Note: the PDK is modified. The flow below ran on ASAP7 with modified .lib files, in which the cells' delays, pin capacitances and power were randomly rescaled. The results are therefore not those of the original ASAP7. The other PDK files (.lef, .gds, wire RC) are unchanged.

`src/rtl/clock_pkg.sv`:
```
// Shared definitions for the clock/alarm slice: state codes, field limits and field select.
package clock_pkg;

    typedef enum logic [1:0] {
        ST_IDLE   = 2'd0,
        ST_RING   = 2'd1,
        ST_SNOOZE = 2'd2
    } alarm_state_t;

    localparam int DEF_HOUR_MAX = 23;
    localparam int DEF_MIN_MAX  = 59;

    localparam logic SEL_MIN  = 1'b0;
    localparam logic SEL_HOUR = 1'b1;

    // Counter width for a count of n seconds, never narrower than one bit.
    function automatic int cnt_width(input int n);
        return (n > 1) ? $clog2(n) : 1;
    endfunction

endpackage

```
`src/rtl/wrap_updown_cnt.sv`:
```
// Settable field counter that wraps at MAX going up and at 0 going down.
module wrap_updown_cnt #(
    parameter int W   = 6,
    parameter int MAX = 59
) (
    input  logic         clock,
    input  logic         reset,
    input  logic         en,
    input  logic         inc,
    input  logic         dec,
    output logic [W-1:0] value
);

    localparam logic [W-1:0] TOP = W'(MAX);

    // inc and dec together cancel out, leaving the field unchanged.
    always_ff @(posedge clock or posedge reset) begin
        if (reset) begin
            value <= '0;
        end else if (en && inc && !dec) begin
            value <= (value == TOP) ? '0 : value + 1'b1;
        end else if (en && dec && !inc) begin
            value <= (value == '0) ? TOP : value - 1'b1;
        end
    end

endmodule

```
`src/rtl/alarm_unit.sv`:
```
// Alarm time store plus ring/snooze/timeout state machine driven by the 1 Hz tick.
module alarm_unit
    import clock_pkg::*;
#(
    parameter int W           = 6,
    parameter int HOUR_MAX    = DEF_HOUR_MAX,
    parameter int MIN_MAX     = DEF_MIN_MAX,
    parameter int RING_SECS   = 60,
    parameter int SNOOZE_SECS = 300
) (
    input  logic         clock,
    input  logic         reset,
    input  logic         tick_sec,
    input  logic         setting,
    input  logic         sel_field,
    input  logic         step_up,
    input  logic         step_down,
    input  logic         alarm_on,
    input  logic [W-1:0] cur_hour,
    input  logic [W-1:0] cur_min,
    input  logic [W-1:0] cur_sec,
    input  logic         snooze,
    input  logic         stop,
    output logic [W-1:0] alarm_hour,
    output logic [W-1:0] alarm_min,
    output logic         ringing,
    output logic [1:0]   state
);

    localparam int RW = cnt_width(RING_SECS);
    localparam int SW = cnt_width(SNOOZE_SECS);
    localparam logic [RW-1:0] RING_LAST = RW'(RING_SECS - 1);
    localparam logic [SW-1:0] SNZ_LAST  = SW'(SNOOZE_SECS - 1);

    alarm_state_t  state_q;
    logic [RW-1:0] ring_cnt;
    logic [SW-1:0] snz_cnt;
    logic          hour_en;
    logic          min_en;
    logic          time_match;
    logic          force_idle;

    assign hour_en = setting && (sel_field == SEL_HOUR);
    assign min_en  = setting && (sel_field == SEL_MIN);

    wrap_updown_cnt #(.W(W), .MAX(HOUR_MAX)) u_hour (
        .clock (clock),
        .reset (reset),
        .en    (hour_en),
        .inc   (step_up),
        .dec   (step_down),
        .value (alarm_hour)
    );

    wrap_updown_cnt #(.W(W), .MAX(MIN_MAX)) u_min (
        .clock (clock),
        .reset (reset),
        .en    (min_en),
        .inc   (step_up),
        .dec   (step_down),
        .value (alarm_min)
    );

    // Second zero pins the trigger to a single tick per matching minute.
    assign time_match = (cur_hour == alarm_hour) && (cur_min == alarm_min) && (cur_sec == '0);
    assign force_idle = setting || !alarm_on;

    // tick_sec, step_up, step_down, snooze and stop are single-cycle pulses sampled on
    // the rising edge; there is no back-pressure, every pulse is acted on in its own cycle.
    always_ff @(posedge clock or posedge reset) begin
        if (reset) begin
            state_q  <= ST_IDLE;
            ringing  <= 1'b0;
            ring_cnt <= '0;
            snz_cnt  <= '0;
        end else if (force_idle) begin
            state_q  <= ST_IDLE;
            ringing  <= 1'b0;
            ring_cnt <= '0;
            snz_cnt  <= '0;
        end else begin
            case (state_q)
                ST_IDLE: begin
                    if (tick_sec && time_match) begin
                        state_q  <= ST_RING;
                        ringing  <= 1'b1;
                        ring_cnt <= '0;
                    end
                end
                ST_RING: begin
                    if (stop) begin
                        state_q  <= ST_IDLE;
                        ringing  <= 1'b0;
                        ring_cnt <= '0;
                    end else if (snooze) begin
                        state_q  <= ST_SNOOZE;
                        ringing  <= 1'b0;
                        ring_cnt <= '0;
                        snz_cnt  <= '0;
                    end else if (tick_sec) begin
                        if (ring_cnt == RING_LAST) begin
                            state_q  <= ST_IDLE;
                            ringing  <= 1'b0;
                            ring_cnt <= '0;
                        end else begin
                            ring_cnt <= ring_cnt + 1'b1;
                        end
                    end
                end
                ST_SNOOZE: begin
                    if (stop) begin
                        state_q <= ST_IDLE;
                        ringing <= 1'b0;
                        snz_cnt <= '0;
                    end else if (tick_sec) begin
                        if (snz_cnt == SNZ_LAST) begin
                            state_q  <= ST_RING;
                            ringing  <= 1'b1;
                            ring_cnt <= '0;
                            snz_cnt  <= '0;
                        end else begin
                            snz_cnt <= snz_cnt + 1'b1;
                        end
                    end
                end
                default: begin
                    state_q  <= ST_IDLE;
                    ringing  <= 1'b0;
                    ring_cnt <= '0;
                    snz_cnt  <= '0;
                end
            endcase
        end
    end

    assign state = state_q;

endmodule

```
`config.mk`:
```
export PLATFORM = asap7
export DESIGN_NAME = alarm_unit
export DESIGN_NICKNAME = d
export VERILOG_FILES = /design/src/rtl/clock_pkg.sv /design/src/rtl/wrap_updown_cnt.sv /design/src/rtl/alarm_unit.sv
export SDC_FILE = /design/constraint.sdc
export NUM_CORES = 1
export LEC_CHECK = 0
export ABC_AREA = 1
export ABC_CLOCK_PERIOD_IN_PS = 330
export BC_NLDM_LIB_FILES = /design/modified/asap7sc7p5t_AO_RVT_FF_nldm_211120.lib /design/modified/asap7sc7p5t_INVBUF_RVT_FF_nldm_220122.lib /design/modified/asap7sc7p5t_OA_RVT_FF_nldm_211120.lib /design/modified/asap7sc7p5t_SIMPLE_RVT_FF_nldm_211120.lib /design/modified/asap7sc7p5t_SEQ_RVT_FF_nldm_220123.lib
export BUFFER_PORTS_ARGS = -buffer_cell BUFx2_ASAP7_75t_R
export CORE_UTILIZATION = 35
export CORNER = BC
export CTS_CLUSTER_DIAMETER = 40
export DETAILED_ROUTE_END_ITERATION = 7
export SYNTH_ARGS = -nofsm -noshare
export SYNTH_HDL_FRONTEND = slang
export SYNTH_HIERARCHICAL = 1
export SYNTH_MINIMUM_KEEP_SIZE = 0
export SYNTH_SLANG_ARGS = --single-unit
```
`constraint.sdc`:
```
# times in ps, capacitances in fF
create_clock -name clock -period 330 [get_ports clock]
set_clock_uncertainty 5 [all_clocks]
set_input_delay 33 -clock clock [delete_from_list [all_inputs] [get_ports clock]]
set_output_delay 33 -clock clock [all_outputs]
set_load 10 [all_outputs]
```
`asap7_excerpts/config.mk`:
```
# From asap7/config.mk (excerpt)
# A value set with ?= is a default, which the design's own settings replace.
export DONT_USE_CELLS          = *x1p*_ASAP7* *xp*_ASAP7*
export DONT_USE_CELLS          += SDF* ICG*
export PLACE_DENSITY ?= 0.60
export MIN_ROUTING_LAYER       ?= M2
export MIN_CLK_ROUTING_LAYER   ?= M4
export MAX_ROUTING_LAYER       ?= M7
```
`asap7_excerpts/tech.lef`:
```
# From asap7/lef/asap7_tech_1x_201209.lef (excerpt)
LAYER M1
  TYPE ROUTING ;
  DIRECTION VERTICAL ;
  PITCH 0.036 ;
  WIDTH 0.018 ;
END M1
LAYER M2
  TYPE ROUTING ;
  DIRECTION HORIZONTAL ;
  WIDTH 0.018 ;
  PITCH 0.045 0.036 ;
END M2
LAYER M3
  TYPE ROUTING ;
  DIRECTION VERTICAL ;
  PITCH 0.036 ;
  WIDTH 0.018 ;
END M3
LAYER M4
  TYPE ROUTING ;
  DIRECTION HORIZONTAL ;
  PITCH 0.048 ;
  WIDTH 0.024 ;
END M4
LAYER M5
  TYPE ROUTING ;
  DIRECTION VERTICAL ;
  PITCH 0.048 ;
  WIDTH 0.024 ;
END M5
LAYER M6
  TYPE ROUTING ;
  DIRECTION HORIZONTAL ;
  PITCH 0.064 ;
  WIDTH 0.032 ;
END M6
LAYER M7
  TYPE ROUTING ;
  DIRECTION VERTICAL ;
  PITCH 0.064 ;
  WIDTH 0.032 ;
  TYPE ROUTING ;
  DIRECTION VERTICAL ;
END M7
# From asap7/lef/asap7sc7p5t_28_R_1x_220121a.lef (excerpt)
SITE asap7sc7p5t
  CLASS CORE ;
  SIZE 0.054 BY 0.270 ;
END asap7sc7p5t
```
`asap7_excerpts/setRC.tcl`:
```
# From asap7/setRC.tcl (excerpt)
# Resistance in kohm and capacitance in fF, per um of wire. Final timing uses extracted values instead.
set_layer_rc -layer M2 -resistance 4.62311E-02 -capacitance 1.84542E-01
set_layer_rc -layer M3 -resistance 3.63251E-02 -capacitance 1.53955E-01
set_layer_rc -layer M4 -resistance 2.03083E-02 -capacitance 1.89434E-01
set_layer_rc -layer M5 -resistance 1.93005E-02 -capacitance 1.71593E-01
set_layer_rc -layer M6 -resistance 1.18619E-02 -capacitance 1.76146E-01
set_layer_rc -layer M7 -resistance 1.25311E-02 -capacitance 1.47030E-01
set_wire_rc -signal -resistance 3.23151E-02 -capacitance 1.73323E-01
set_wire_rc -clock -resistance 5.13971E-02 -capacitance 1.44549E-01
```
`asap7_excerpts/modified/cells.lib`:
```
/* modified .lib: these are not the original PDK's values */
/* Excerpt of the modified library that the flow read. It holds, for a selection of cell families,
   the type with the most instances after synthesis of the first run. Some cells of the worst setup
   path after synthesis of the first run are included. Some of that path's arcs have their delay
   table, with only the index points near the path's slews and loads. The other tables are samples,
   cut to their first index points. Units and nominal conditions, the same in each file, are given
   once. Other cells, attributes and tables are omitted. */
/* /design/modified/asap7sc7p5t_AO_RVT_FF_nldm_211120.lib (modified) */
library (asap7sc7p5t_AO_RVT_FF_nldm_211120) {
  delay_model : table_lookup;
  capacitive_load_unit (1,ff);
  leakage_power_unit : "1pW";
  time_unit : "1ps";
  voltage_unit : "1V";
  nom_voltage : 0.77;
  lu_table_template (delay_template_7x7_x1) {
    variable_1 : input_net_transition;
    variable_2 : total_output_net_capacitance;
  }
  power_lut_template (power_template_7x7_x1) {
    variable_1 : input_transition_time;
    variable_2 : total_output_net_capacitance;
  }
  cell (AOI21x1_ASAP7_75t_R) {
    area : 0.11664;
    leakage_power () {
      value : 115.533;
    }
    pin (Y) {
      direction : output;
      function : "(!A1 * !B) + (!A2 * !B)";
      max_capacitance : 23.04;
      timing () {
        related_pin : "A2";
        timing_sense : negative_unate;
        timing_type : combinational;
        cell_rise (delay_template_7x7_x1) {
          index_1 ("10, 20");
          index_2 ("0.72, 1.44");
          values ( \
            "12.4612, 15.1412", \
            "15.03, 18.1264" \
          );
        }
      }
      internal_power () {
        related_pin : "B";
        when : "(!A1 * !A2)";
        rise_power (power_template_7x7_x1) {
          index_1 ("5, 10, 20");
          index_2 ("0.36, 0.72, 1.44");
          values ( \
            "0.181888, 0.184566, 0.187349", \
            "0.178827, 0.180313, 0.182934", \
            "0.181204, 0.181736, 0.182689" \
          );
        }
      }
    }
    pin (A1) {
      direction : input;
      capacitance : 1.153;
    }
    pin (A2) {
      direction : input;
      capacitance : 1.01349;
    }
    pin (B) {
      direction : input;
      capacitance : 1.15471;
    }
  }
}
/* /design/modified/asap7sc7p5t_INVBUF_RVT_FF_nldm_220122.lib (modified) */
library (asap7sc7p5t_INVBUF_RVT_FF_nldm_211120) {
  lu_table_template (delay_template_7x7_x1) {
    variable_1 : input_net_transition;
    variable_2 : total_output_net_capacitance;
  }
  cell (BUFx6f_ASAP7_75t_R) {
    area : 0.1458;
    leakage_power () {
      value : 232.228;
    }
    pin (Y) {
      direction : output;
      function : "A";
      max_capacitance : 184.32;
      timing () {
        related_pin : "A";
        timing_sense : positive_unate;
        timing_type : combinational;
        cell_rise (delay_template_7x7_x1) {
          index_1 ("10, 20, 40, 80");
          index_2 ("5.76, 11.52");
          values ( \
            "17.3344, 20.8288", \
            "20.4001, 23.9096", \
            "24.6254, 28.2229", \
            "30.1558, 33.8734" \
          );
        }
      }
    }
    pin (A) {
      direction : input;
      capacitance : 1.41315;
    }
  }
  cell (INVx1_ASAP7_75t_R) {
    area : 0.04374;
    leakage_power () {
      value : 29.3546;
    }
    pin (Y) {
      direction : output;
      function : "!A";
      max_capacitance : 46.08;
      timing () {
        related_pin : "A";
        timing_sense : negative_unate;
        timing_type : combinational;
        cell_rise (delay_template_7x7_x1) {
          index_1 ("20, 40");
          index_2 ("11.52, 23.04");
          values ( \
            "42.97, 76.3161", \
            "50.9276, 84.407" \
          );
        }
      }
    }
    pin (A) {
      direction : input;
      capacitance : 0.50595;
    }
  }
}
/* /design/modified/asap7sc7p5t_OA_RVT_FF_nldm_211120.lib (modified) */
library (asap7sc7p5t_OA_RVT_FF_nldm_211120) {
  lu_table_template (delay_template_7x7_x1) {
    variable_1 : input_net_transition;
    variable_2 : total_output_net_capacitance;
  }
  cell (OAI21x1_ASAP7_75t_R) {
    area : 0.11664;
    leakage_power () {
      value : 103.479;
    }
    pin (Y) {
      direction : output;
      function : "(!A1 * !A2) + (!B)";
      max_capacitance : 46.08;
      timing () {
        related_pin : "A1";
        timing_sense : negative_unate;
        timing_type : combinational;
        cell_rise (delay_template_7x7_x1) {
          index_1 ("5, 10, 20");
          index_2 ("0.72, 1.44, 2.88");
          values ( \
            "10.9787, 13.7377, 19.0757", \
            "13.1465, 15.8622, 21.2165", \
            "16.7643, 20.1233, 25.8588" \
          );
        }
      }
    }
    pin (A1) {
      direction : input;
      capacitance : 1.21443;
    }
    pin (A2) {
      direction : input;
      capacitance : 1.05734;
    }
    pin (B) {
      direction : input;
      capacitance : 1.35131;
    }
  }
}
/* /design/modified/asap7sc7p5t_SIMPLE_RVT_FF_nldm_211120.lib (modified) */
library (asap7sc7p5t_SIMPLE_RVT_FF_nldm_250407) {
  lu_table_template (delay_template_7x7) {
    variable_1 : input_net_transition;
    variable_2 : total_output_net_capacitance;
  }
  power_lut_template (power_template_7x7) {
    variable_1 : input_transition_time;
    variable_2 : total_output_net_capacitance;
  }
  cell (AND3x1_ASAP7_75t_R) {
    area : 0.08748;
    cell_leakage_power : 63.1927;
    leakage_power () {
      value : 63.1927;
    }
    pin (Y) {
      direction : output;
      function : "(A * B * C)";
      max_capacitance : 46.08;
      timing () {
        related_pin : "B";
        timing_sense : positive_unate;
        timing_type : combinational;
        cell_rise (delay_template_7x7) {
          index_1 ("5, 10");
          index_2 ("0.72, 1.44, 2.88, 5.76");
          values ( \
            "18.9529, 21.896, 26.9233, 35.9621", \
            "20.022, 22.9566, 27.9889, 37.0312" \
          );
        }
      }
      internal_power () {
        related_pin : "C";
        rise_power (power_template_7x7) {
          index_1 ("5, 10, 20");
          index_2 ("0.72, 1.44, 2.88");
          values ( \
            "0.31867, 0.327324, 0.337767", \
            "0.309273, 0.317834, 0.32831", \
            "0.300555, 0.306156, 0.315487" \
          );
        }
      }
    }
    pin (A) {
      direction : input;
      capacitance : 0.725187;
    }
    pin (B) {
      direction : input;
      capacitance : 0.679816;
    }
    pin (C) {
      direction : input;
      capacitance : 0.716413;
    }
  }
  cell (NAND2x1_ASAP7_75t_R) {
    area : 0.08748;
    cell_leakage_power : 102.962;
    leakage_power () {
      value : 102.962;
    }
    pin (Y) {
      direction : output;
      function : "(!A) + (!B)";
      max_capacitance : 46.08;
    }
    pin (A) {
      direction : input;
      capacitance : 1.14372;
    }
    pin (B) {
      direction : input;
      capacitance : 1.14538;
    }
  }
  cell (NAND2x2_ASAP7_75t_R) {
    area : 0.1458;
    pin (Y) {
      direction : output;
      function : "(!A) + (!B)";
      max_capacitance : 92.16;
      timing () {
        related_pin : "B";
        timing_sense : negative_unate;
        timing_type : combinational;
        cell_rise (delay_template_7x7) {
          index_1 ("20, 40, 80");
          index_2 ("1.44, 2.88");
          values ( \
            "13.5265, 17.2432", \
            "17.916, 22.747", \
            "24.4806, 30.8537" \
          );
        }
      }
    }
    pin (A) {
      direction : input;
      capacitance : 2.22504;
    }
    pin (B) {
      direction : input;
      capacitance : 2.35507;
    }
  }
  cell (NOR2x1_ASAP7_75t_R) {
    area : 0.08748;
    cell_leakage_power : 70.6443;
    leakage_power () {
      value : 70.6443;
    }
    pin (Y) {
      direction : output;
      function : "(!A * !B)";
      max_capacitance : 46.08;
      timing () {
        related_pin : "A";
        timing_sense : negative_unate;
        timing_type : combinational;
        cell_rise (delay_template_7x7) {
          index_1 ("5, 10, 20");
          index_2 ("0.72, 1.44, 2.88");
          values ( \
            "11.8068, 15.094, 21.5234", \
            "13.9276, 17.3197, 23.7812", \
            "16.6598, 20.7042, 27.884" \
          );
        }
      }
    }
    pin (A) {
      direction : input;
      capacitance : 0.860658;
    }
    pin (B) {
      direction : input;
      capacitance : 0.87231;
    }
  }
  cell (OR4x1_ASAP7_75t_R) {
    area : 0.10206;
    cell_leakage_power : 55.315;
    leakage_power () {
      value : 55.315;
    }
    pin (Y) {
      direction : output;
      function : "(A) + (B) + (C) + (D)";
      max_capacitance : 46.08;
      timing () {
        related_pin : "A";
        timing_sense : positive_unate;
        timing_type : combinational;
        cell_rise (delay_template_7x7) {
          index_1 ("5, 10");
          index_2 ("0.72, 1.44");
          values ( \
            "12.6871, 15.3066", \
            "14.4998, 17.1225" \
          );
        }
      }
    }
    pin (A) {
      direction : input;
      capacitance : 0.65693;
    }
    pin (B) {
      direction : input;
      capacitance : 0.613645;
    }
    pin (C) {
      direction : input;
      capacitance : 0.612334;
    }
    pin (D) {
      direction : input;
      capacitance : 0.630443;
    }
  }
  cell (TIEHIx1_ASAP7_75t_R) {
    area : 0.04374;
    cell_leakage_power : 0.968628;
    leakage_power () {
      value : 0.968628;
    }
    pin (H) {
      direction : output;
      function : "1";
    }
  }
  cell (XNOR2x2_ASAP7_75t_R) {
    area : 0.16038;
    cell_leakage_power : 213.024;
    leakage_power () {
      value : 213.024;
    }
    pin (Y) {
      direction : output;
      function : "(A * B) + (!A * !B)";
      max_capacitance : 92.16;
      timing () {
        related_pin : "B";
        timing_sense : non_unate;
        timing_type : combinational;
        cell_rise (delay_template_7x7) {
          index_1 ("40, 80, 160");
          index_2 ("1.44, 2.88");
          values ( \
            "35.8195, 38.7213", \
            "42.4771, 45.3938", \
            "52.0136, 54.9556" \
          );
        }
      }
    }
    pin (A) {
      direction : input;
      capacitance : 0.81168;
    }
    pin (B) {
      direction : input;
      capacitance : 0.760755;
    }
  }
}
/* /design/modified/asap7sc7p5t_SEQ_RVT_FF_nldm_220123.lib (modified) */
library (asap7sc7p5t_SEQ_RVT_FF_nldm_220123) {
  lu_table_template (delay_template_7x7) {
    variable_1 : input_net_transition;
    variable_2 : total_output_net_capacitance;
  }
  power_lut_template (passive_power_template_7x1) {
    variable_1 : input_transition_time;
  }
  cell (DFFASRHQNx1_ASAP7_75t_R) {
    area : 0.37908;
    leakage_power () {
      value : 226.898;
    }
    pin (QN) {
      direction : output;
      function : "IQN";
      max_capacitance : 46.08;
      timing () {
        related_pin : "CLK";
        timing_sense : non_unate;
        timing_type : rising_edge;
        cell_fall (delay_template_7x7) {
          index_1 ("5, 10, 20");
          index_2 ("1.44, 2.88, 5.76");
          values ( \
            "40.4407, 46.7566, 56.3899", \
            "41.9779, 48.2945, 57.9249", \
            "44.7739, 51.0991, 60.73" \
          );
        }
      }
    }
    pin (CLK) {
      direction : input;
      capacitance : 0.447805;
      internal_power () {
        when : "(!D * !RESETN * !SETN * !QN)";
        rise_power (passive_power_template_7x1) {
          index_1 ("5, 10");
          values ( \
            "0.257565, 0.253838" \
          );
        }
      }
    }
    pin (D) {
      direction : input;
      capacitance : 0.554852;
    }
    pin (RESETN) {
      direction : input;
      capacitance : 0.714589;
    }
    pin (SETN) {
      direction : input;
      capacitance : 1.03637;
    }
    ff (IQN,IQNN) {
      clear : "!SETN";
      clocked_on : "CLK";
      next_state : "!D";
      preset : "!RESETN";
    }
  }
}
```
# results with the modified .lib
## After elaboration in Yosys (flattened, before gate mapping)

Index checks and enable logic that the tools add are counted.

- Register bits after elaboration: 30
- Input port bits: 28
- Word-level logic and storage cells: 103
- Output and inout bits: 15

- Multiplexer cells: 45
- Add/subtract/negate cells: 6
- Reductions and logical operators: 26
- Eq/ne operators: 19
- Bitwise operators: 1

Operator list:

| cell | number |
|---|---|
| two-way mux 6 bit | 17 |
| two-way mux 9 bit | 6 |
| one-hot mux 9 bit (3 select lines) | 1 |
| adder 6 x 1 -> 6 bit, second input constant | 3 |
| zero test 6 bit | 3 |
| two-way mux 2 bit | 9 |
| inequality test 3 bit, second input constant | 6 |
| one-hot mux 6 bit (3 select lines) | 1 |
| logical AND 1 bit | 13 |
| == test 6 bit | 2 |
| == test 6 bit, second input constant | 2 |
| subtractor 6 x 1 -> 6 bit, second input constant | 2 |
| inequality test 5 bit, second input constant | 2 |
| AND reduction 5 bit | 2 |
| adder 9 x 1 -> 9 bit, second input constant | 1 |
| == test 9 bit, second input constant | 1 |
| two-way mux 1 bit | 9 |
| inequality test 4 bit, second input constant | 2 |
| == test 6 x 5 -> 1 bit, second input constant | 1 |
| one-hot mux 2 bit (3 select lines) | 1 |
| AND reduction 4 bit | 1 |
| nonzero test 2 bit | 2 |
| zero test 1 bit | 3 |
| one-hot mux 1 bit (3 select lines) | 1 |
| 6 further kinds | 6 |

## Logic depth before layout (Yosys ltp)

Gate-level depths: netlist of the first run.

- Word-level depth: 7
- Mapped depth: 10
- Depth with buffers taken out: 10

## By module

Netlist of the first run, hierarchy kept.

By module, submodules not included:

| module | seq. area each (um^2) | cells each | area each (um^2) | times used |
|---|---|---|---|---|
| alarm_unit | 6.444 | 197 | 24.830 | 1 |
| wrap_updown_cnt at u_min | 2.274 | 67 | 8.384 | 1 |
| wrap_updown_cnt at u_hour | 2.274 | 61 | 8.179 | 1 |

## Worst setup path before layout of the first run

No wires, ideal clock.

- Path type: register to register
- From: register u_min.value[4]
- To: register state_q[0] (netlist: state[0])
- Setup slack: 42.4 ps
- Cell stages (with the launch flop): 10
- Data arrival time: 267.1 ps
- Setup time: 15.5 ps
- Path buffers: 1
- Required time: 309.5 ps
- Path through: DFFASRHQNx1 -> INVx1 -> XNOR2x2 -> AND2x2 -> AND3x1 -> NAND3x1 -> AOI21x1 -> BUFx6f -> NAND3x1 -> NAND2x2

- Longest elaborated chain between the ends: 6

RTL lines:

| element | RTL line | text |
|---|---|---|
| start: declaration | wrap_updown_cnt.sv:11 | `output logic [W-1:0] value` |
| start signal: assignment | wrap_updown_cnt.sv:21 | `value <= (value == TOP) ? '0 : value + 1'b1;` |
| start signal: assignment | wrap_updown_cnt.sv:23 | `value <= (value == '0) ? TOP : value - 1'b1;` |
| == test 6 bit | alarm_unit.sv:65 | `assign time_match = (cur_hour == alarm_hour) && (cur_min == alarm_min) && (cur_sec == '0);` |
| logical AND 1 bit (2 in a row) | alarm_unit.sv:65 |  |
| logical AND 1 bit | alarm_unit.sv:84 | `if (tick_sec && time_match) begin` |
| inequality test 3 bit (no source line) | - |  |
| AND reduction 5 bit (no source line) | - |  |
| end signal: assignment | alarm_unit.sv:72 | `state_q <= ST_IDLE;` |
| end signal: assignment | alarm_unit.sv:85 | `state_q <= ST_RING;` |
| end signal: assignment | alarm_unit.sv:92 | `state_q <= ST_IDLE;` |
| end: declaration | alarm_unit.sv:35 | `alarm_state_t state_q;` |

Every way passes these cells.
A chain may end at the register's enable or synchronous reset.

## Final worst setup path of the first run

- From: register u_min.value[4]
- To: register ring_cnt[0]

- Longest elaborated chain between the ends: 6

RTL lines:

| element | RTL line | text |
|---|---|---|
| == test 6 bit | alarm_unit.sv:65 |  |
| logical AND 1 bit (2 in a row) | alarm_unit.sv:65 |  |
| logical AND 1 bit | alarm_unit.sv:84 |  |
| inequality test 3 bit (no source line) | - |  |
| AND reduction 5 bit (no source line) | - |  |
| end signal: assignment | alarm_unit.sv:106 | `ring_cnt <= ring_cnt + 1'b1;` |
| end: declaration | alarm_unit.sv:36 | `logic [RW-1:0] ring_cnt;` |

Every way passes these cells.

## Use of the excerpt's cells after synthesis of the first run

Instances and area:

| cell | number | total area (um^2) |
|---|---|---|
| AND3x1 | 31 | 2.712 |
| DFFASRHQNx1 | 29 | 10.993 |
| INVx1 | 27 | 1.181 |
| NAND2x1 | 24 | 2.100 |
| NOR2x1 | 21 | 1.837 |
| AOI21x1 | 19 | 2.216 |
| OAI21x1 | 17 | 1.983 |
| NAND2x2 | 15 | 2.187 |
| XNOR2x2 | 10 | 1.604 |
| OR4x1 | 5 | 0.510 |
| BUFx6f | 4 | 0.583 |
| TIEHIx1 | 3 | 0.131 |
| other types (25) | 120 | 13.355 |
| all cells | 325 | 41.393 |

## Worst setup path after synthesis of the first run, arc by arc

No wires, ideal clock.

- Path type: register to register
- Clock arrival at the launching flip-flop: 0.0 ps

Arc by arc:

| cell | timing arc | edge in and out | input slew (ps) | load capacitance (fF) | arc delay (ps) |
|---|---|---|---|---|---|
| DFFASRHQNx1 | CLK to QN | rise to fall | 0.0 | 4.61 | 51.0 |
| INVx1 | A to Y | fall to rise | 35.0 | 13.36 | 54.3 |
| XNOR2x2 | B to Y | rise to rise | 91.7 | 1.31 | 43.6 |
| AND2x2 | A to Y | rise to rise | 13.6 | 0.68 | 16.9 |
| AND3x1 | B to Y | rise to rise | 7.1 | 1.50 | 22.6 |
| NAND3x1 | A to Y | rise to fall | 15.3 | 1.01 | 10.7 |
| AOI21x1 | A2 to Y | fall to rise | 15.9 | 1.41 | 16.8 |
| BUFx6f | A to Y | rise to rise | 21.3 | 10.51 | 23.6 |
| NAND3x1 | A to Y | rise to fall | 17.0 | 2.36 | 15.6 |
| NAND2x2 | B to Y | fall to rise | 24.2 | 0.55 | 12.0 |

- Data arrival time: 267.1 ps
- Required time: 309.5 ps
- Setup slack: 42.4 ps

# results with the modified .lib
==> flow_summary.ini, run 1 <==
[layout]
fin_area_um2 = 47.9
fin_nets = 424
n_antenna_cell = 0
final_cell_mix = BUFx2, AND3x1, DFFASRHQNx1, TIEHIx1, INVx1
synthToLayoutAreaGrowth_pct = 15.7
drive_gt1_share_pct = 39.4
final_common_cell = BUFx2

[synth]
synth_area_leader_cell = DFFASRHQNx1
syn_area_per_cell_um2 = 0.127
synth_cells = 325
ys_async_sr_fraction_pct = 100
synth_top_area_share_pct = 26.6
ys.flop_type = DFFASRHQNx1
ys_ff_latch = 29
synth.cell_area_um2 = 41.4
ys_types = 37
yosysSeqAreaShare_pct = 26.6
synth_area_leaders = DFFASRHQNx1, AND3x1, AOI21x1, NAND2x2, NAND2x1
ys_warn_count = 34

[routing]
top_layer = M5
drc = 0
final_antenna_net_count = 0
drt_iter0_markers = 49
wl_per_cell_um = 1.61
wl_m4_um = 73
m3_length_um = 372
via_count = 2866
viasPerCell = 6.05
wl_m2_um = 299
wl_um = 762
dr.pass1.iters = 2

[setup_path]
cp-start-kind = register
crit_type = reg -> reg
cp.arrival_ps = 326
critPathMaxFanout = 7
crit_start = u_min/value[4]$_DFFE_PP0P_
cp.required_ps = 360
r2r_start = u_min/value[4]$_DFFE_PP0P_
crit_path_end_kind = register

[clocking]
h-tree-depth = 2
cts_tree = done
path_clk_slew_ps = 17
numCtsBuffers = 5
clk_latency_ps = 49
clk_path_buf_depth = 2
postCtsSetupRepairBufs = 0
clock-sinks = 29
cts-root-buf = BUFx4
ctsResizeCount = 0

[sta]
layout_min_cycle_time_ps = 296
rsz0062_at_grt = false
clock.fmax_ghz = 3.37
tightest_slew_ps = 112
slew_headroom_pct = 65.1
maxSlewViolCount = 0
period_share_pct = 89.8
report.final.hold_viol_count = 0
tns_ps = 0
setup_violations = 0

[place]
place.gp.congestion = 0.539
numPortBuffers = 42
dp_hpwl_um = 625
dpl-instance-area_um2 = 47.2

[global_route]
grt_pass1_vias = 2801
overflow = 0
grt_max_degree = 18
grt_usage_pct = 5.87
grt_pass1_wl_um = 1280

[die]
ios = 43
fp-row-count = 39
die_x_um = 12.9
core_area_um2 = 114
die_area_um2 = 166
fp.dieH_um = 12.9
floorplan.initialDensity_pct = 36.4

[worst_hold_path]
hp-class = in -> async

[power_and_ir_drop]
p_leak_nw = 33.2
powerDensity_mw_per_mm2 = 13200
vdd_drop_max_mv = 2.52
finalPower_mw = 0.631

[run]
cap_violations = 0

[run_status]
outcome = finished, final reports clean
==> path summary, 6_finish.rpt <==
path | end | slack [ps] | depth (start not counted)
worst max-delay path | ring_cnt[0]$_DFFE_PP0P_ | 34 | 8
worst min-delay path | u_min/value[2]$_DFFE_PP0P_ | 6 | 3
worst max register to register | ring_cnt[0]$_DFFE_PP0P_ | 34 | 8
worst min register to register | snz_cnt[3]$_DFFE_PP0P_ | 37 | 1
max in group asynchronous | snz_cnt[1]$_DFFE_PP0P_ | 276 | 3
min in group clock | state[1]$_DFFE_PP0P_ | 23 | 4
==> metrics by stage <==
| stage | util [%] | hold WS (ps) | cells | setup slack, ps |
|---|---|---|---|---|
| 2_1_floorplan | - | 25.8 | 351 | 42.4 |
| 3_3_place_gp | 41.5 | 36.6 | 466 | 46.2 |
| 3_5_place_dp | 41.5 | 37.0 | 466 | 40.9 |
| 4_1_cts | 42.1 | 7.74 | 474 | 36.8 |
| 5_1_grt | 42.1 | 8.51 | 474 | 28.0 |
| 6_report | 42.1 | 5.65 | 474 | 33.6 |
==> repair_timing <==
action,CTS,global route
hold buffers,1,0
hold endpoints to repair,12,0
setup endpoints to repair,0,0
==> logic make-up after synthesis <==
| kind of cell | synth area share [%] |
|---|---|
| simple gates | 39.9 |
| other cells | 0.317 |
| flops | 26.6 |
| buf+inv | 9.23 |
| compound gates | 14.5 |
| xor+xnor | 9.44 |
==> area by class of cell <==
cell class	instances	area, um^2
Fill cell	592	65.8
Multi-Input combinational cell	230	26.4
Sequential cell	29	11.0
Timing Repair Buffer	44	3.22
Inverter	57	3.08
Tap cell	78	2.27
Tie cell	29	1.27
Clock buffer	5	0.510
Clock inverter	2	0.102
==> power by group <==
part	internal, mW	switching, mW
clock network	0.0217	0.0446
logic	0.148	0.274
registers	0.102	0.0423
total	0.271	0.360
==> sequential cells by signal, indices dropped and copies added, names as in the netlist <==
signal and count:
u_min/value 6, u_hour/value 6, snz_cnt 9, state 2, ring_cnt 6
==> routing by layer <==
layer  up-vias  track usage [%]
M2        1564             13.0
M1        1155                -
M4          23             2.54
M3         124             11.8
M5           0             1.25
M6           0                0
M7           -                0
==> critical path: stages (launching register included) <==
cell and delay (ps):
DFFASRHQNx1 58, INVx1 30, XNOR2x2 36, AND2x2 17
AND3x1 23, NAND3x1 11, AOI21x1 54, NAND3x1 27
NAND2x2 16
==> cell usage after synthesis, types with 4 or more instances <==
cell	n
NOR2x2	10
INVx1	27
DFFASRHQNx1	29
INVx3	6
BUFx6f	4
AO21x1	10
AND2x2	12
AOI21x1	19
XOR2x2	10
XNOR2x2	10
INVx2	22
OAI21x1	17
AND3x1	31
OR4x1	5
NAND2x2	15
NAND2x1	24
NOR2x1	21
AND4x1	7
NAND3x1	11
No activity file was read; power rests on OpenSTA's default activity.
==> inputs of run 2 (changes only) <==
--- a/config.mk
+++ b/config.mk
@@ -6,7 +6,7 @@
 export NUM_CORES = 1
 export LEC_CHECK = 0
 export ABC_AREA = 1
-export ABC_CLOCK_PERIOD_IN_PS = 330
+export ABC_CLOCK_PERIOD_IN_PS = 310
 export BC_NLDM_LIB_FILES = /design/modified/asap7sc7p5t_AO_RVT_FF_nldm_211120.lib /design/modified/asap7sc7p5t_INVBUF_RVT_FF_nldm_220122.lib /design/modified/asap7sc7p5t_OA_RVT_FF_nldm_211120.lib /design/modified/asap7sc7p5t_SIMPLE_RVT_FF_nldm_211120.lib /design/modified/asap7sc7p5t_SEQ_RVT_FF_nldm_220123.lib
 export BUFFER_PORTS_ARGS = -buffer_cell BUFx2_ASAP7_75t_R
 export CORE_UTILIZATION = 35
==> constraint.sdc (replaced) <==
# times in ps, capacitances in fF
create_clock -name clock -period 310 [get_ports clock]
set_clock_uncertainty 5 [all_clocks]
set_input_delay 31 -clock clock [delete_from_list [all_inputs] [get_ports clock]]
set_output_delay 31 -clock clock [all_outputs]
set_load 10 [all_outputs]
# results with the modified .lib
==> run 2 against run 1 <==
  * First-iteration DRC count grew 35%
  * Sequential share of layout area decreased by 0.17 points
  * Count of clock-buffer cells in the layout did not move
  * Design area increased by 0.73%
==> flow_summary.ini, run 2 (same netlist as run 1, synthesis figures left out) <==
[power_and_ir_drop]
p_leak_nw = 33.5
vdd_drop_max_mv = 2.74
finalPower_mw = 0.684
powerDensity_mw_per_mm2 = 14200

[die]
core_area_um2 = 114
die_x_um = 12.9
fp.dieH_um = 12.9
die_area_um2 = 166
floorplan.initialDensity_pct = 36.4
fp-row-count = 39
ios = 43

[layout]
final_cell_mix = BUFx2, AND3x1, DFFASRHQNx1, TIEHIx1, INVx1
n_antenna_cell = 0
post-route-util_pct = 42.4
final_common_cell = BUFx2
top_register = snz_cnt
fill_cells = 601
synthToLayoutAreaGrowth_pct = 16.6
finalNonFillerCells = 478
largest_register_ffs = 9
fin_nets = 427
drive_gt1_share_pct = 40.0

[global_route]
overflow = 0
grt_pass1_wl_um = 1280
grt_usage_pct = 5.99
grt_max_degree = 18
grt_pass1_vias = 2751

[setup_path]
cp.required_ps = 340
crit_type = reg -> reg
critPathMaxFanout = 7
crit_start = u_hour/value[2]$_DFFE_PP0P_
cp-start-kind = register
crit_path_end_kind = register
cp.arrival_ps = 308
r2r_start = u_hour/value[2]$_DFFE_PP0P_

[clocking]
cts_tree = done
path_clk_slew_ps = 18
clk_latency_ps = 49
h-tree-depth = 2
postCtsSetupRepairBufs = 0
cts-root-buf = BUFx4
clock-sinks = 29
hold_buffers = 1
numCtsBuffers = 5
ctsResizeCount = 0
clk_path_buf_depth = 2

[sta]
tightest_slew_ps = 108
setup_violations = 0
layout_min_cycle_time_ps = 278
rsz0062_at_grt = false
clock.fmax_ghz = 3.60
period_share_pct = 89.5
report.final.hold_viol_count = 0
maxSlewViolCount = 0
tns_ps = 0
slew_headroom_pct = 66.1

[routing]
dr.pass1.iters = 2
wl_um = 783
via_count = 2888
drt_iter0_markers = 66
final_antenna_net_count = 0
viasPerCell = 6.04
drc = 0
wl_per_cell_um = 1.64

[worst_hold_path]
hp-class = in -> async

[place]
place.gp.congestion = 0.557
dp_hpwl_um = 646
post-place-cells = 469
numPortBuffers = 42

[run_status]
outcome = finished, final reports clean

[run]
cap_violations = 0
==> run 2: cell count changes in the layout (fill, tap and decap cells not counted) <==
cell and delta:
INVx4 +1, BUFx3 +3
==> run 2: cell type report <==
type,instances,area (um^2),area share [%]
tie,29,1.27,2.63
sequential,29,11.0,22.8
tap,78,2.27,4.71
multi-input combinational,230,26.4,54.8
timing repair buffer,47,3.48,7.22
clock inverter,3,0.190,0.393
inverter,57,3.08,6.38
clock buffer,5,0.510,1.06
==> run 2: final timing paths <==
check / to / slack [ps] / depth (start not counted)
worst min-delay path: u_min/value[2]$_DFFE_PP0P_ / 3 / 3
min in group clock: state[1]$_DFFE_PP0P_ / 17 / 4
worst min register to register: snz_cnt[3]$_DFFE_PP0P_ / 38 / 1
worst max register to register: ring_cnt[4]$_DFFE_PP0P_ / 32 / 8
max in group asynchronous: state[0]$_DFFE_PP0P_ / 258 / 3
worst max-delay path: ring_cnt[4]$_DFFE_PP0P_ / 32 / 8
==> run 2: critical path: stages, from the launching register on <==
cell         delay, ps
DFFASRHQNx1         58
INVx2               22
XNOR2x1             23
AND2x2              21
AND3x1              23
NAND3x1             11
AOI21x1             54
NAND3x1             26
NAND2x2             16
==> run 2: metal layers <==
metal	global-route usage, %	wire, um
M7	0	0
M2	13.2	315
M3	12.0	390
M6	0	0
M5	1.62	19
M4	2.34	58
==> run 2: report_power, final <==
| part | switching, mW | internal, mW | leakage (nW) | total (mW) |
|---|---|---|---|---|
| clock network | 0.0503 | 0.0243 | 0.441 | 0.0746 |
| registers | 0.0412 | 0.108 | 3.69 | 0.149 |
| logic | 0.299 | 0.161 | 29.4 | 0.460 |
==> run 2: stage by stage <==
stage	area [um^2]	hold WS, ps	setup slack [ps]
2_1_floorplan	42.5	23.8	22.4
3_3_place_gp	47.5	37.5	38.3
3_5_place_dp	47.5	37.6	35.3
4_1_cts	48.2	3.55	31.9
5_1_grt	48.2	4.64	23.1
6_report	48.2	2.61	32.5
==> inputs of run 3 (changes only) <==
--- a/config.mk
+++ b/config.mk
@@ -9,6 +9,7 @@
 export ABC_CLOCK_PERIOD_IN_PS = 310
 export BC_NLDM_LIB_FILES = /design/modified/asap7sc7p5t_AO_RVT_FF_nldm_211120.lib /design/modified/asap7sc7p5t_INVBUF_RVT_FF_nldm_220122.lib /design/modified/asap7sc7p5t_OA_RVT_FF_nldm_211120.lib /design/modified/asap7sc7p5t_SIMPLE_RVT_FF_nldm_211120.lib /design/modified/asap7sc7p5t_SEQ_RVT_FF_nldm_220123.lib
 export BUFFER_PORTS_ARGS = -buffer_cell BUFx2_ASAP7_75t_R
+export CORE_ASPECT_RATIO = 0.75
 export CORE_UTILIZATION = 35
 export CORNER = BC
 export CTS_CLUSTER_DIAMETER = 40
# results with the modified .lib
==> run 3 against run 2 <==
  * Non-clock buffer count stayed put
  * Worst setup slack improved by 6.6 ps
  * Global-route usage rose by 0.11 points
  * Total power is essentially flat
  * Combinational power about the same
  * Routed wire length increased by 2.3%
  * Sequential power about the same
  * Register-to-register slack improved by 7 ps
  * Count of clock-buffer cells in the layout unchanged
==> flow_summary.ini, run 3 (same netlist as run 1, synthesis figures left out) <==
[run_status]
outcome = finished, final reports clean

[clocking]
h-tree-depth = 2
cts_tree = done
clock-sinks = 29
clk_latency_ps = 50
clk_path_buf_depth = 2
cts-root-buf = BUFx4
numCtsBuffers = 5
path_clk_slew_ps = 19

[sta]
report.final.hold_viol_count = 0
tns_ps = 0
clock.fmax_ghz = 3.69
layout_min_cycle_time_ps = 271
period_share_pct = 87.4
rsz0062_at_grt = false
setup_ws_ps = 39.1
setup_violations = 0
tightest_slew_ps = 110
slew_headroom_pct = 65.8
maxSlewViolCount = 0

[layout]
post-route-util_pct = 41.7
fin_area_um2 = 48.0
largest_register_ffs = 9
synthToLayoutAreaGrowth_pct = 15.8
seq_area_um2 = 11.0
top_register = snz_cnt
final_common_cell = BUFx2
drive_gt1_share_pct = 40.0
final_cell_mix = BUFx2, AND3x1, DFFASRHQNx1, TIEHIx1, INVx1
fin_nets = 427
fill_cells = 603
multi_input_area_um2 = 26.4
n_antenna_cell = 0

[power_and_ir_drop]
vdd_drop_max_mv = 3.05
powerDensity_mw_per_mm2 = 14300
p_leak_nw = 33.5

[global_route]
grt_pass1_wl_um = 1310
grt_usage_pct = 6.09
grt_pass1_vias = 2793
grt_max_degree = 18
overflow = 0

[routing]
dr.pass1.iters = 4
viasPerCell = 6.25
via_count = 2925
drc = 0
wl_per_cell_um = 1.71
drt_iter0_markers = 51
wl_um = 801
final_antenna_net_count = 0

[setup_path]
crit_type = reg -> reg
cp-start-kind = register
critPathMaxFanout = 7
crit_path_end_kind = register
cp.arrival_ps = 303
r2r_start = u_hour/value[3]$_DFFE_PP0P_
cp.required_ps = 343
crit_start = u_hour/value[3]$_DFFE_PP0P_

[run]
cap_violations = 0

[die]
fp.dieH_um = 11.4
core_area_um2 = 115
die_x_um = 14.6
floorplan.initialDensity_pct = 36.0
die_area_um2 = 166
ios = 43
fp-row-count = 34

[place]
dpl-instance-area_um2 = 47.2
place.gp.congestion = 0.509
pre_cts_ws_ps = 39.4
dp_hpwl_um = 647
numPortBuffers = 42

[worst_hold_path]
hp-class = in -> async
run 3: cell counts in the layout (fill, tap and decap cells not counted):
No cell type changed its count.
run 3: metrics by stage:
stage / power [mW] / hold WS [ps] / instances
floorplan: 0.553 / 23.8 / 351
global placement: 0.609 / 36.9 / 459
detailed placement: 0.610 / 38.1 / 459
CTS: 0.687 / 3.49 / 468
global route: 0.709 / 3.52 / 468
finish: 0.684 / 2.05 / 468
run 3: path summary, 6_finish.rpt:
| path | depth (start not counted) | slack [ps] | to |
|---|---|---|---|
| min in group clock | 4 | 16 | state[1]$_DFFE_PP0P_ |
| min reg2reg | 1 | 39 | snz_cnt[3]$_DFFE_PP0P_ |
| max in group asynchronous | 3 | 259 | snz_cnt[1]$_DFFE_PP0P_ |
| max reg2reg | 10 | 39 | ring_cnt[4]$_DFFE_PP0P_ |
| min | 3 | 2 | u_min/value[0]$_DFFE_PP0P_ |
| max | 10 | 39 | ring_cnt[4]$_DFFE_PP0P_ |
run 3: per-layer routing:
layer | vias to the layer above | track usage (%) | routed length [um] | share of wire, %
M7 | - | 0 | 0 | 0
M6 | 0 | 0 | 0 | 0
M5 | 0 | 1.35 | 18 | 2.2
M4 | 25 | 2.53 | 82 | 10
M3 | 143 | 10.9 | 354 | 44
M2 | 1596 | 15.2 | 346 | 43
M1 | 1161 | - | - | -
run 3: critical path, cell delays in order (launching register included):
cell and delay, ps:
DFFASRHQNx1 59, INVx2 19, XNOR2x1 24, AND2x2 20
INVx1 7, NOR2x1 16, NAND2x1 16, OAI21x1 20
NAND2x2 33, OAI21x1 22, NAND2x2 17
run 3: where the power goes:
part	total [mW]	switching (mW)	leakage, nW	internal [mW]
Clock	0.0780	0.0536	0.441	0.0244
Sequential	0.149	0.0407	3.69	0.108
Combinational	0.457	0.298	29.4	0.159
run 3: area by class of cell:
| cell class | instances | area share, % |
|---|---|---|
| Timing Repair Buffer | 47 | 7.27 |
| Multi-Input combinational cell | 230 | 55.2 |
| Tie cell | 29 | 2.65 |
| Clock buffer | 5 | 1.06 |
| Sequential cell | 29 | 22.9 |
| Inverter | 57 | 6.42 |
| Clock inverter | 3 | 0.395 |
| Tap cell | 68 | 4.13 |
run 3: what timing repair did:
| item | in CTS | in global routing |
|---|---|---|
| setup buffers | 0 | 0 |
| endpoints found under the hold margin | 12 | 0 |
| hold buffers | 1 | 0 |
| resized for setup | 0 | 0 |
